## config.mk

```make
export PLATFORM = ihp-sg13g2
export DESIGN_NAME = instr_fetch_unit
export DESIGN_NICKNAME = d
export VERILOG_FILES = /design/src/rtl/instr_fetch_unit.sv
export SDC_FILE = /design/constraint.sdc
export NUM_CORES = 1
export LEC_CHECK = 0
export BUFFER_PORTS_ARGS = -buffer_cell sg13g2_buf_2
export CORE_MARGIN = 20
export CORE_UTILIZATION = 35
export DETAILED_ROUTE_END_ITERATION = 10
export PLACE_DENSITY = 0.55
export SLEW_MARGIN = 20
export SYNTH_ARGS = -nofsm -noshare
export SYNTH_HDL_FRONTEND = slang
export SYNTH_SLANG_ARGS = --single-unit
```

## constraint.sdc

```tcl
create_clock -name i_clk -period 1.65 [get_ports i_clk]
set_input_delay 0.4125 -clock i_clk [delete_from_list [all_inputs] [get_ports i_clk]]
set_output_delay 0.4125 -clock i_clk [all_outputs]
set_load 0.01 [all_outputs]
```

## src/rtl/instr_fetch_unit.sv

```systemverilog
// instr_fetch_unit: multicycle fetch stage feeding the main control FSM.
// Holds PC, OldPC and the instruction register. Issues word reads to unified
// memory over a req/ack handshake, with a wait timeout and a misalignment fault.
module instr_fetch_unit #(
  parameter int unsigned XLEN     = 32,
  parameter logic [XLEN-1:0] RESET_PC = '0,
  parameter int unsigned TIMEOUT  = 15
) (
  input  logic            i_clk,
  input  logic            i_rst,
  input  logic            i_fetch,
  input  logic            i_pc_we,
  input  logic [XLEN-1:0] i_pc_next,
  input  logic            i_fault_clr,
  output logic            o_mem_req,
  output logic [XLEN-1:0] o_mem_addr,
  input  logic            i_mem_ack,
  input  logic [31:0]     i_mem_rdata,
  output logic [31:0]     o_instr,
  output logic            o_instr_valid,
  output logic [6:0]      o_opcode,
  output logic [4:0]      o_rd,
  output logic [2:0]      o_funct3,
  output logic [4:0]      o_rs1,
  output logic [4:0]      o_rs2,
  output logic [6:0]      o_funct7,
  output logic [XLEN-1:0] o_pc,
  output logic [XLEN-1:0] o_old_pc,
  output logic            o_busy,
  output logic            o_fault,
  output logic [1:0]      o_fault_cause
);

  localparam logic [31:0] NOP_INSTR     = 32'h0000_0013;
  localparam logic [7:0]  WAIT_LAST     = 8'(TIMEOUT - 1);
  localparam logic [1:0]  CAUSE_NONE    = 2'b00;
  localparam logic [1:0]  CAUSE_MISALGN = 2'b01;
  localparam logic [1:0]  CAUSE_TIMEOUT = 2'b10;

  typedef enum logic [1:0] {
    IDLE  = 2'd0,
    WAIT  = 2'd1,
    FAULT = 2'd2
  } state_t;

  state_t     state;
  logic [7:0] wait_cnt;

  // Fetch FSM: PC/IR bookkeeping, the memory handshake and the sticky fault, all registered
  always_ff @(posedge i_clk) begin
    if (i_rst) begin
      state         <= IDLE;
      wait_cnt      <= '0;
      o_pc          <= RESET_PC;
      o_old_pc      <= RESET_PC;
      o_instr       <= NOP_INSTR;
      o_instr_valid <= 1'b0;
      o_mem_req     <= 1'b0;
      o_mem_addr    <= '0;
      o_busy        <= 1'b0;
      o_fault       <= 1'b0;
      o_fault_cause <= CAUSE_NONE;
    end else begin
      o_instr_valid <= 1'b0;

      if (i_pc_we) begin
        o_pc <= i_pc_next;
      end

      case (state)
        IDLE: begin
          if (i_fetch) begin
            if (o_pc[1:0] != 2'b00) begin
              state         <= FAULT;
              o_fault       <= 1'b1;
              o_fault_cause <= CAUSE_MISALGN;
            end else begin
              state      <= WAIT;
              o_mem_addr <= o_pc;
              o_mem_req  <= 1'b1;
              o_busy     <= 1'b1;
              wait_cnt   <= '0;
            end
          end
        end

        WAIT: begin
          if (i_mem_ack) begin
            state         <= IDLE;
            o_instr       <= i_mem_rdata;
            o_old_pc      <= o_mem_addr;
            o_instr_valid <= 1'b1;
            o_mem_req     <= 1'b0;
            o_busy        <= 1'b0;
          end else if (wait_cnt == WAIT_LAST) begin
            state         <= FAULT;
            o_mem_req     <= 1'b0;
            o_busy        <= 1'b0;
            o_fault       <= 1'b1;
            o_fault_cause <= CAUSE_TIMEOUT;
          end else begin
            wait_cnt <= wait_cnt + 8'd1;
          end
        end

        FAULT: begin
          if (i_fault_clr) begin
            state         <= IDLE;
            o_fault       <= 1'b0;
            o_fault_cause <= CAUSE_NONE;
          end
        end

        default: begin
          state <= IDLE;
        end
      endcase
    end
  end

  // Decode fields are plain slices of the instruction register
  always_comb begin
    o_opcode = o_instr[6:0];
    o_rd     = o_instr[11:7];
    o_funct3 = o_instr[14:12];
    o_rs1    = o_instr[19:15];
    o_rs2    = o_instr[24:20];
    o_funct7 = o_instr[31:25];
  end

endmodule
```

Word-level counts from Yosys, hierarchy flattened. Index checks and enable logic that the tools add are counted.

Add/subtract/negate cells: 1. Multipliers: 0. Divide/modulo/power cells: 0. $lt $le $gt $ge: 0. Equal/unequal tests: 11. Shifts and indexed selects: 0. Multiplexer cells: 27. Bitwise gates (word level): 2. Reduce and logical (&&, ||, !) cells: 11.

Operators by type and width (number): $mux 8 (4); $mux 2 (8); $pmux 8 s2 (1); $ne 2x2->1 const B (7); $pmux 2 s3 (2); $mux 1 (10); $add 8x1->8 const B (1); $eq 8x4->1 const B (1); $reduce_and 3->1 (2); $reduce_and 6->1 (1); $reduce_and 5->1 (1); $reduce_and 4->1 (1); $reduce_bool 2->1 (2); $ne 3x3->1 const B (1); $pmux 1 s3 (1); $reduce_bool 3->1 (1); $eq 2x1->1 const B (1); $eq 2x2->1 const B (1); $logic_not 2->1 (1); $not 1->1 (2); $pmux 1 s2 (1); $reduce_and 2->1 (1); $reduce_or 2->1 (1).

Bits in registers: 143. Bits in latches: 0. Memory bits (writable): 0. Bits in read-only memories: 0. Bits of input ports: 70. Word-level logic and storage cells: 62. Memories: 0.

Logic depth before layout (Yosys ltp). Gate-level depths: netlist of run 1.

Depth in word-level cells: 4. Mapped depth: 7. Gate-level depth less buffers: 4.

Least setup slack after synthesis of run 1. Ideal clock, no wire load.

Path kind: input -> register. Start: in i_mem_ack. End: reg o_old_pc[15]. Setup time: 0.126 ns. Data arrival time: 0.981 ns. Required time: 1.524 ns. Setup slack: 0.543 ns. Stages on the path: 7. Path through: buf_2 -> nand3b_1 -> buf_2 -> buf_4 -> buf_2 -> nand2_1 -> a21oi_1.

Longest elaborated chain between the ends: 1.

Ends and longest elaborated chain: from (decl) (RTL line 17) `input logic i_mem_ack,`; $reduce_and 2->1 (no line); to (signal assigned) (RTL line 91) `o_old_pc <= o_mem_addr;`; to (decl) (RTL line 28) `output logic [XLEN-1:0] o_old_pc,`.

Every way passes these cells. A chain may end at the register's enable or synchronous reset.

Worst setup path after layout of run 1.
Start: reg o_pc[1]. End: reg o_busy.

Longest elaborated chain between the ends: 3.

Ends and longest elaborated chain: from (decl) (RTL line 27) `output logic [XLEN-1:0] o_pc,`; from (signal assigned) (RTL line 67) `o_pc <= i_pc_next;`; $reduce_bool 2->1 (RTL line 73) `if (o_pc[1:0] != 2'b00) begin`; $ne 2x2->1 (no line); $reduce_and 4->1 (no line); to (signal assigned) (RTL line 81) `o_busy <= 1'b1;`; to (signal assigned) (RTL line 94) `o_busy <= 1'b0;`; to (signal assigned) (RTL line 98) `o_busy <= 1'b0;`; to (decl) (RTL line 29) `output logic o_busy,`.

Every way passes these cells.

==> results of run 1 <==
## registers in the layout, summed over array words and instances (netlist names)
name and count:
o_busy 1, state 2, wait_cnt 8, o_mem_addr 32, o_instr 32, o_fault_cause 2
o_fault 1, o_pc 32, o_old_pc 32, o_instr_valid 1
## metal layers
layer | wire [microns] | share of wire (%) | track usage [%] | vias to the layer above
Metal5 | 0 | 0 | 0 | -
Metal4 | 237 | 0.83 | 0 | 0
Metal3 | 14400 | 51 | 13.5 | 28
Metal2 | 13900 | 49 | 16.9 | 2476
Metal1 | - | - | - | 3102
## worst min-delay path, stage by stage
cell	delay, ns
buf_2	0.06
nand2_1	0.03
a21oi_1	0.05
## cell families (layout without fill, tap and decap cells)
logic type                count (synthesis)  count (layout)  synth area share (%)
and+or+nand+nor                         324             324                  21.8
DFF                                     143             143                  58.7
AOI/OAI and AO/OA                       138             138                  10.8
buffers and inverters                    92             383                  7.93
xor gates and xnor gates                  3               3                 0.365
muxes                                     2               2                 0.304
other                                     1             143                0.0608
## cell usage after synthesis, types with 3 or more instances
library cell	n
nand2b_1	37
nor3_1	7
nand3_1	8
o21ai_1	3
nor4_1	5
nand3b_1	4
nand2_1	226
a21oi_1	127
buf_4	7
inv_1	7
buf_1	57
buf_2	7
nand4_1	6
and2_1	9
and3_1	3
a221oi_1	6
nor2_1	7
buf_8	14
dfrbpq_1	143
## power by group through the flow
stage | clock (mW) | sequential [mW] | combinational [mW]
after floorplan | 0 | 4.98 | 0.435
after global placement | 0 | 4.97 | 0.709
after detailed placement | 0 | 4.98 | 0.709
after CTS | 4.22 | 4.94 | 0.712
after global routing | 4.38 | 4.95 | 0.787
final | 4.15 | 4.94 | 0.704
## how the worst min path moves through the flow
stage | from | end | slack [ns] | cells after the start
after floorplan | o_mem_addr[0] | o_mem_addr[0] | 0.29 | 1
after global placement | o_mem_addr[1] | o_mem_addr[1] | 0.28 | 1
after detailed placement | o_old_pc[4] | o_old_pc[4] | 0.29 | 2
after CTS | i_pc_next[11] | o_pc[11] | 0.19 | 3
after global routing | i_mem_rdata[30] | o_instr[30] | 0.19 | 3
final | i_mem_rdata[19] | o_instr[19] | 0.21 | 3
## cell type report
cell class,instances,area [sq um]
clock buffer,49,1500
sequential,143,7010
timing repair buffer,312,2780
multi-input combinational,467,3980
clock inverter,15,81.6
inverter,7,38.1
fill,2012,17000
tie,143,1040
## metrics by stage
step                      hold WS [ns]  std cells  total power, mW  worst slack [ns]  util [%]
final                            0.214       1136             9.79             0.279      49.1
after global routing             0.186       1136             10.1             0.153      49.1
after CTS                        0.190       1136             9.87             0.274      49.1
after detailed placement         0.288       1072             5.69             0.264      44.4
after global placement           0.283       1071             5.68             0.338      44.4
after floorplan                  0.292        845             5.41             0.543         -
==> run metrics, run 1 <==
outcome finished, violations left; failing checks max-fanout violations; critical path capture point type register; Setup TNS Final 0 ns; Placement Cell Area 0.0148 sq mm; global-route wire length before repair 43200 microns; WL final 28600 microns; Clock Sinks 143; cell depth of the worst setup path 7; crit-path max FO 8; cts repair resizes 0; min Tclk post-route 1.37 ns; Post-CTS Hold Buffers 0; critical path capture point o_busy; Area growth syn-to-layout 37.6%; unrepaired setup endpoints after global routing false; kind of critical path register to register; yosys warns 1; CTS clk-pin slew, worst paths 0.03 ns; Tcrit/Tclk final 83.1%; DP HPWL 22900 microns; synthesized flop and latch total 143; Arr. time, crit path 1.61 ns; worst min path class input port to register; Pint 8.05 mW; Slew headroom 89.2%; layout cell share with drive strength beyond 1 27.1%; global placement routability congestion 0.583; Well-Tap Cells 0; top cells by area, synth dfrbpq_1 59%, nand2_1 14%, a21oi_1 9.7%; worst-case vdd ir drop 0.0109 V; Core Box Area 0.0334 sq mm; commonest non-fill, non-tap cell in the layout buf_2; Die X 225 microns; critical path's slowest cell dfrbpq_1; CTS tree done; PortBufs 235; Die Y 225 microns; sequential power share 50.4%; Max Freq 729 MHz; DR pass1 iterations 4; num rows 48; share of the synthesized area in the top cell type 58.7%; Clock Path Buffers 3; area leader, netlist dfrbpq_1; origin of the critical flop-to-flop path o_pc[1]; reg2reg path depth 7; Synth Cell Area 0.0119 sq mm; initial antenna violation count 0; Critical Path RT 1.89 ns; Clock Skew 0.00427 ns; ys flop type dfrbpq_1; Avg Cell Area, Syn 17.0 sq um; Sw Pwr 1.74 mW; DR DRC count 0; WP buf/inv 3; Clock power frac 42.4%; Vias 5606; Final Instance Area 0.0164 sq mm; max-fanout violation count 1; Die ar. 0.0505 sq mm; combinational share of power 7.2%; drt via density 4.93; initial DRC count 143; total CTS buffers 49; synthesized instance count 703; max-slew violation count 0; CP Cell Sequence nor2_2, and3_1, buf_2, buf_2, buf_1, o21ai_1, a21oi_1; max incr delay on CP 0.24 ns; total of max-cap violations 0; setup bufs post-CTS 0; DR WL/cell 25.2 microns; sw frac 17.8%; Tightest Pin Transition 0.271 ns; Overflow after GRT 0; Crit path max-delay family buffers and inverters; number of global-route vias before repair 6054; antenna viol nets, final 0; # IOs 236; largest net degree at the start of global routing 17; nets 1193; clk root buf buf_8; most frequent cells in the layout 250 x buf_2, 226 x nand2_1, 143 x dfrbpq_1, 143 x tiehi, 127 x a21oi_1; sequential area share after synthesis 58.7%; Initial Util 35.7%; most used cell, CP buf_2; pwr dens 596 mW/mm^2; # setup viols final 0; FF-to-FF setup slack 0.28 ns; leakage power 1150 nW; n_diodes 0; Worst Setup Start Kind register; Fin. Hold Viols 0; H-tree Lvls 5; post-synthesis cell type count 33; All-Layer GR Usage 7.53%; RR Endpoint o_busy; Worst-Skew Late Latency 0.37 ns; Worst setup startpoint o_pc[1]
(Power assumes the default switching activity.)
==> run 2, diff against run 1 <==
Clock period 1.65 ns to 1.3 ns, I/O delays scaled along.
==> run metrics, run 2 (synthesis gave the netlist of run 1 again) <==
total CTS buffers 49 (unchanged); DR WL/cell 24.0 microns (-4.5%); WL Metal3 13900 microns (-3.6%); num rows 48 (unchanged); layout cell share with drive strength beyond 1 27.1% (-0.046 points); Hold Path Depth 3 (unchanged); clk root buf buf_8; nets 1206 (+1.1%); # IOs 236 (unchanged); Vias 5614 (+0.14%); area of the multi-input gates 0.00398 sq mm (unchanged); Metal2 Use GR 16.4% (-0.55 points); total of max-cap violations 0 (unchanged); max incr delay on CP 0.25 ns (about the same); Well-Tap Cells 0 (unchanged); DR pass1 iterations 4 (unchanged); Max Freq 865 MHz (+19%); critical path's slowest cell dfrbpq_1; origin of the critical flop-to-flop path state[1]; setup bufs post-CTS 0 (unchanged); Critical Path RT 1.54 ns (-0.35 ns); H-tree Lvls 5 (unchanged); n_diodes 0 (unchanged); Clock Sinks 143 (unchanged); Core Util, Final 49.6% (+0.46 points); DR DRC count 0 (unchanged); Die X 225 microns (unchanged); kind of critical path register to register; RR Endpoint o_old_pc[1]; DP HPWL 22300 microns (-2.6%); outcome finished, violations left; failing checks max-fanout violations; initial DRC count 179 (+25%); Pint 10.2 mW (+27%); FILL cells 2009 (-0.15%); critical path capture point type register; Die ar. 0.0505 sq mm (unchanged); max-slew violation count 0 (unchanged); reg2reg path depth 8 (+1); Metal3 global-route usage 13.0% (-0.48 points); # setup viols final 0 (unchanged); Initial Util 35.7% (unchanged); sequential power share 50.4% (about the same); sw frac 17.5% (-0.26 points); Tightest Pin Transition 0.294 ns (+0.0229 ns); worst min path class input port to register; Clock Path Buffers 3 (unchanged); WL final 27600 microns (-3.5%); FF-to-FF setup slack 0.14 ns (-0.13 ns); Fin. Hold Viols 0 (unchanged); cell depth of the worst setup path 8 (+1); CTS clk-pin slew, worst paths 0.03 ns (about the same); global placement routability congestion 0.590 (+1.1%); Slew headroom 88.3% (-0.91 points); Die Y 225 microns (unchanged); global-route wire length before repair 42000 microns (-2.8%); Clock Skew 0.00440 ns (+0.000122 ns); All-Layer GR Usage 7.27% (-0.26 points); antenna viol nets, final 0 (unchanged); WP buf/inv 5 (+2); largest net degree at the start of global routing 17 (unchanged); initial antenna violation count 0 (unchanged); Sw Pwr 2.18 mW (+25%); Arr. time, crit path 1.40 ns (-0.21 ns); dpl cells 1085 (+1.2%); CP Cell Sequence buf_1, nand3b_1, buf_8, buf_2, buf_2, buf_1, nand2_1, a21oi_1; drt via density 4.89 (-0.99%); CTS tree done; worst-case vdd ir drop 0.0123 V (+13%); Worst-Skew Late Latency 0.37 ns (about the same); Metal4 GRT Util 0% (unchanged); min Tclk post-route 1.16 ns (-0.215 ns); combinational share of power 7.4% (+0.2 points); Tcrit/Tclk final 88.9% (+5.8 points); Metal4 WL post-DR 175 microns (-26%); Worst Setup Start Kind register; grt peak-use layer Metal2; max-fanout violation count 1 (unchanged); Worst setup startpoint state[1]; most frequent cells in the layout 248 x buf_2, 226 x nand2_1, 143 x dfrbpq_1, 143 x tiehi, 127 x a21oi_1; Placement Cell Area 0.0150 sq mm (+1.0%); crit-path max FO 8 (unchanged); Core Box Area 0.0334 sq mm (unchanged); critical path capture point o_old_pc[1]; Setup TNS Final 0 ns (unchanged); Clock power frac 42.2% (-0.2 points); Metal2 Wirelength 13500 microns (-2.9%); unrepaired setup endpoints after global routing false; commonest non-fill, non-tap cell in the layout buf_2; Area growth syn-to-layout 38.9%; PortBufs 235 (unchanged); Crit path max-delay family buffers and inverters; Overflow after GRT 0 (unchanged); Final Instance Area 0.0166 sq mm (+0.94%); pwr dens 749 mW/mm^2 (+26%); final non-filler cell total 1149 (+1.1%); sequential cell area 0.00701 sq mm (unchanged); number of global-route vias before repair 6043 (-0.18%); leakage power 1140 nW (-0.59%)
-- run 2: changes by cell type in the layout (fill, tap and decap cells not counted), sizes merged --
| cell | change |
|---|---|
| buf | +13 |
-- run 2: tightest hold or removal path: cells and delay by family --
kind	cells	cell delay, ns
AND/OR/NAND/NOR	1	0.03
buffers and inverters	1	0.06
AO/OA/AOI/OAI	1	0.05
-- run 2: how the worst min path moves through the flow --
stage               startpoint             to  slack (ns)
6_report       i_mem_rdata[17]    o_instr[17]        0.13
5_1_grt          i_pc_next[29]       o_pc[29]         0.1
4_1_cts        i_mem_rdata[17]    o_instr[17]        0.10
3_5_place_dp     o_mem_addr[0]  o_mem_addr[0]        0.28
3_3_place_gp     o_mem_addr[0]  o_mem_addr[0]        0.28
2_1_floorplan    o_mem_addr[0]  o_mem_addr[0]        0.29
-- run 2: final cells by class --
cell class,count,share of cell area [%]
tie,143,6.26
multi-input combinational,467,24.0
clock buffer,49,9.07
sequential,143,42.2
clock inverter,15,0.492
timing repair buffer,325,17.7
inverter,7,0.230
-- run 2: power by group through the flow --
stage / logic [mW] / clock network, mW / registers, mW
6_report: 0.924 / 5.24 / 6.26
5_1_grt: 1.03 / 5.56 / 6.28
4_1_cts: 0.936 / 5.34 / 6.26
3_5_place_dp: 0.932 / 0 / 6.31
3_3_place_gp: 0.934 / 0 / 6.31
2_1_floorplan: 0.553 / 0 / 6.32
-- run 2: stage by stage --
stage / worst slack [ns] / total power [mW] / hold WS (ns)
global placement: 0.135 / 7.24 / 0.280
finish: 0.144 / 12.4 / 0.128
CTS: 0.0650 / 12.5 / 0.102
global route: 0.0153 / 12.9 / 0.0978
detailed placement: 0.0195 / 7.24 / 0.281
floorplan: 0.281 / 6.87 / 0.292
-- run 2: what timing repair did --
action,in CTS,in global routing
hold buffers,0,0
hold endpoints to repair,0,0
gates resized for setup,0,1
setup endpoints to repair,0,2
-- run 2: metal layers --
layer / up-vias / part of all wire, %
Metal1: 3131 / -
Metal2: 2456 / 49
Metal4: 0 / 0.63
Metal5: - / 0
Metal3: 27 / 50
==> run 3, diff against run 2 <==
Settings changed: ABC_AREA from default to 1.
==> run metrics, run 3 <==
share of the synthesized area in the top cell type 61.3% (+2.6 points); yosys warns 1 (unchanged); Core Box Area 0.0321 sq mm (-4.1%); top cells by area, synth dfrbpq_1 61%, a21oi_1 11%, o21ai_1 10%; RR Endpoint o_old_pc[1]; critical path capture point type register; max-slew violation count 0 (unchanged); leakage power 1090 nW (-5.0%); outcome finished, violations left; global-route wire length before repair 38800 microns (-7.5%); combinational share of power 8.0% (+0.6 points); # setup viols final 0 (unchanged); Well-Tap Cells 0 (unchanged); worst min path class input port to register; failing checks max-fanout violations; setup bufs post-CTS 0 (unchanged); Arr. time, crit path 1.41 ns (about the same); initial DRC count 183 (+2.2%); DP HPWL 21500 microns (-3.8%); Area growth syn-to-layout 41.8%; worst-case vdd ir drop 0.00934 V (-24%); Synth Cell Area 0.0114 sq mm (-4.3%); Hold Path Depth 2 (-1); reg2reg path depth 9 (+1); sw frac 18.0% (+0.48 points); final non-filler cell total 1119 (-2.6%); total CTS buffers 49 (unchanged); Clock Path Buffers 3 (unchanged); Die ar. 0.0487 sq mm (-3.6%); min Tclk post-route 1.16 ns (+0.00510 ns); Avg Cell Area, Syn 16.9 sq um (-0.20%); Clock Skew 0.00372 ns (-0.000681 ns); WP buf/inv 5 (unchanged); Clock power frac 41.1% (-1.1 points); Die X 221 microns (-1.8%); # IOs 236 (unchanged); most instantiated cells after synthesis 143 x dfrbpq_1, 137 x a21oi_1, 132 x o21ai_1; nets 1176 (-2.5%); post-synthesis cell type count 22 (-33%); Max Freq 861 MHz (-0.44%); number of global-route vias before repair 5589 (-7.5%); Tightest Pin Transition 0.178 ns (-0.116 ns); multiplexer share of the synthesized area 0% (-0.30 points); cell depth of the worst setup path 9 (+1); drt via density 4.77 (-2.3%); Tcrit/Tclk final 89.3% (+0.39 points); clk root buf buf_8; XOR/XNOR Fraction of Synth Area 0% (-0.36 points); Sw Pwr 2.30 mW (+5.5%); kind of critical path register to register; CP Cell Sequence inv_8, nor2_2, nand2_2, buf_8, buf_1, buf_4, inv_2, o21ai_1, a21oi_1; All-Layer GR Usage 7.14% (-0.13 points); Worst-Skew Late Latency 0.37 ns (about the same); CTS tree done; DR WL/cell 23.5 microns (-2.2%); crit-path max FO 8 (unchanged); Worst Setup Start Kind register; sequential power share 50.9% (+0.5 points); Clock Sinks 143 (unchanged); Initial Util 35.6% (-0.072 points); simple-gate share of the synthesized area 5.10% (-17 points); WL final 26300 microns (-4.8%); Fin. Hold Viols 0 (unchanged); antenna viol nets, final 0 (unchanged); top-count cell post-synth dfrbpq_1; Pint 10.5 mW (+2.1%); Placement Cell Area 0.0146 sq mm (-2.6%); Setup TNS Final 0 ns (unchanged); Die Y 221 microns (-1.8%); dpl cells 1055 (-2.8%); initial antenna violation count 0 (unchanged); max-fanout violation count 1 (unchanged); num rows 47 (-2.1%); commonest non-fill, non-tap cell in the layout buf_2; CTS clk-pin slew, worst paths 0.02 ns (about the same); origin of the critical flop-to-flop path state[0]; FF-to-FF setup slack 0.14 ns (about the same); Overflow after GRT 0 (unchanged); Crit path max-delay family buffers and inverters; synthesized instance count 674 (-4.1%); global placement routability congestion 0.549 (-6.9%); H-tree Lvls 5 (unchanged); most frequent cells in the layout 256 x buf_2, 143 x dfrbpq_1, 143 x tiehi; area leader, netlist dfrbpq_1; max incr delay on CP 0.25 ns (about the same); unrepaired setup endpoints after global routing false; sequential area share after synthesis 61.3% (+2.6 points); largest net degree at the start of global routing 17 (unchanged); ys flop type dfrbpq_1; PortBufs 235 (unchanged); Slew headroom 92.9% (+4.6 points); FILL cells 1916 (-4.6%); critical path's slowest cell dfrbpq_1; DR pass1 iterations 4 (unchanged); total of max-cap violations 0 (unchanged); critical path capture point o_old_pc[1]; DR DRC count 0 (unchanged); Vias 5342 (-4.8%); compound-gate portion of the synthesized area 21.4% (+11 points); pwr dens 788 mW/mm^2 (+5.1%); Worst setup startpoint state[0]; synthesized flop and latch total 143 (unchanged); layout cell share with drive strength beyond 1 30.4% (+3.3 points); main combinational cell family by area after synthesis compound AO/OA/AOI/OAI gates; Final Instance Area 0.0162 sq mm (-2.3%); Critical Path RT 1.54 ns (about the same); n_diodes 0 (unchanged)
run 3: per-layer routing:
layer | wire length (microns) | GRT usage [%] | vias up
Metal3 | 12900 | 12.5 | 34
Metal2 | 13100 | 16.5 | 2287
Metal1 | - | - | 3019
Metal5 | 0 | 0 | -
Metal4 | 183 | 0 | 2
run 3: what timing repair did:
| item | CTS | global route |
|---|---|---|
| setup endpoints to repair | 0 | 16 |
| hold buffers | 0 | 0 |
| resized for setup | 0 | 1 |
run 3: area by class of cell:
| class | instances | area [sq um] | area share (%) |
|---|---|---|---|
| clock buffers | 49 | 1500 | 9.29 |
| repair buffers | 316 | 2880 | 17.8 |
| flip-flops and latches | 143 | 7010 | 43.3 |
| tie cells | 143 | 1040 | 6.41 |
| multi-input cells | 337 | 3030 | 18.7 |
| inverters | 116 | 664 | 4.10 |
| clock inverters | 15 | 81.6 | 0.504 |
run 3: power groups by stage:
stage / clock [mW] / combinational (mW) / sequential [mW]
floorplan: 0 / 0.509 / 6.56
global placement: 0 / 1.03 / 6.54
detailed placement: 0 / 1.03 / 6.54
CTS: 5.34 / 1.04 / 6.50
global route: 5.56 / 1.15 / 6.52
finish: 5.24 / 1.02 / 6.49
run 3: stage by stage:
step / util (%) / worst slack (ns) / hold WS (ns) / power (mW)
floorplan: - / 0.353 / 0.276 / 7.07
global placement: 45.5 / 0.129 / 0.277 / 7.57
detailed placement: 45.6 / -0.0233 / 0.278 / 7.58
CTS: 50.5 / 0.0773 / 0.104 / 12.9
global route: 50.5 / 0.0122 / 0.0940 / 13.2
finish: 50.5 / 0.139 / 0.114 / 12.8
run 3: how the worst min path moves through the flow:
stage	from	slack (ns)	end
after floorplan	wait_cnt[1]	0.28	wait_cnt[1]
after global placement	o_old_pc[27]	0.28	o_old_pc[27]
after detailed placement	o_old_pc[28]	0.28	o_old_pc[28]
after CTS	i_rst	0.10	o_instr_valid
after global routing	i_pc_next[0]	0.09	o_pc[0]
final	i_rst	0.11	o_instr_valid
run 3: logic make-up after synthesis:
kind of cell / count (synthesis)
AOI/OAI and AO/OA: 269
other: 1
DFF: 143
buffers and inverters: 193
and+or+nand+nor: 68
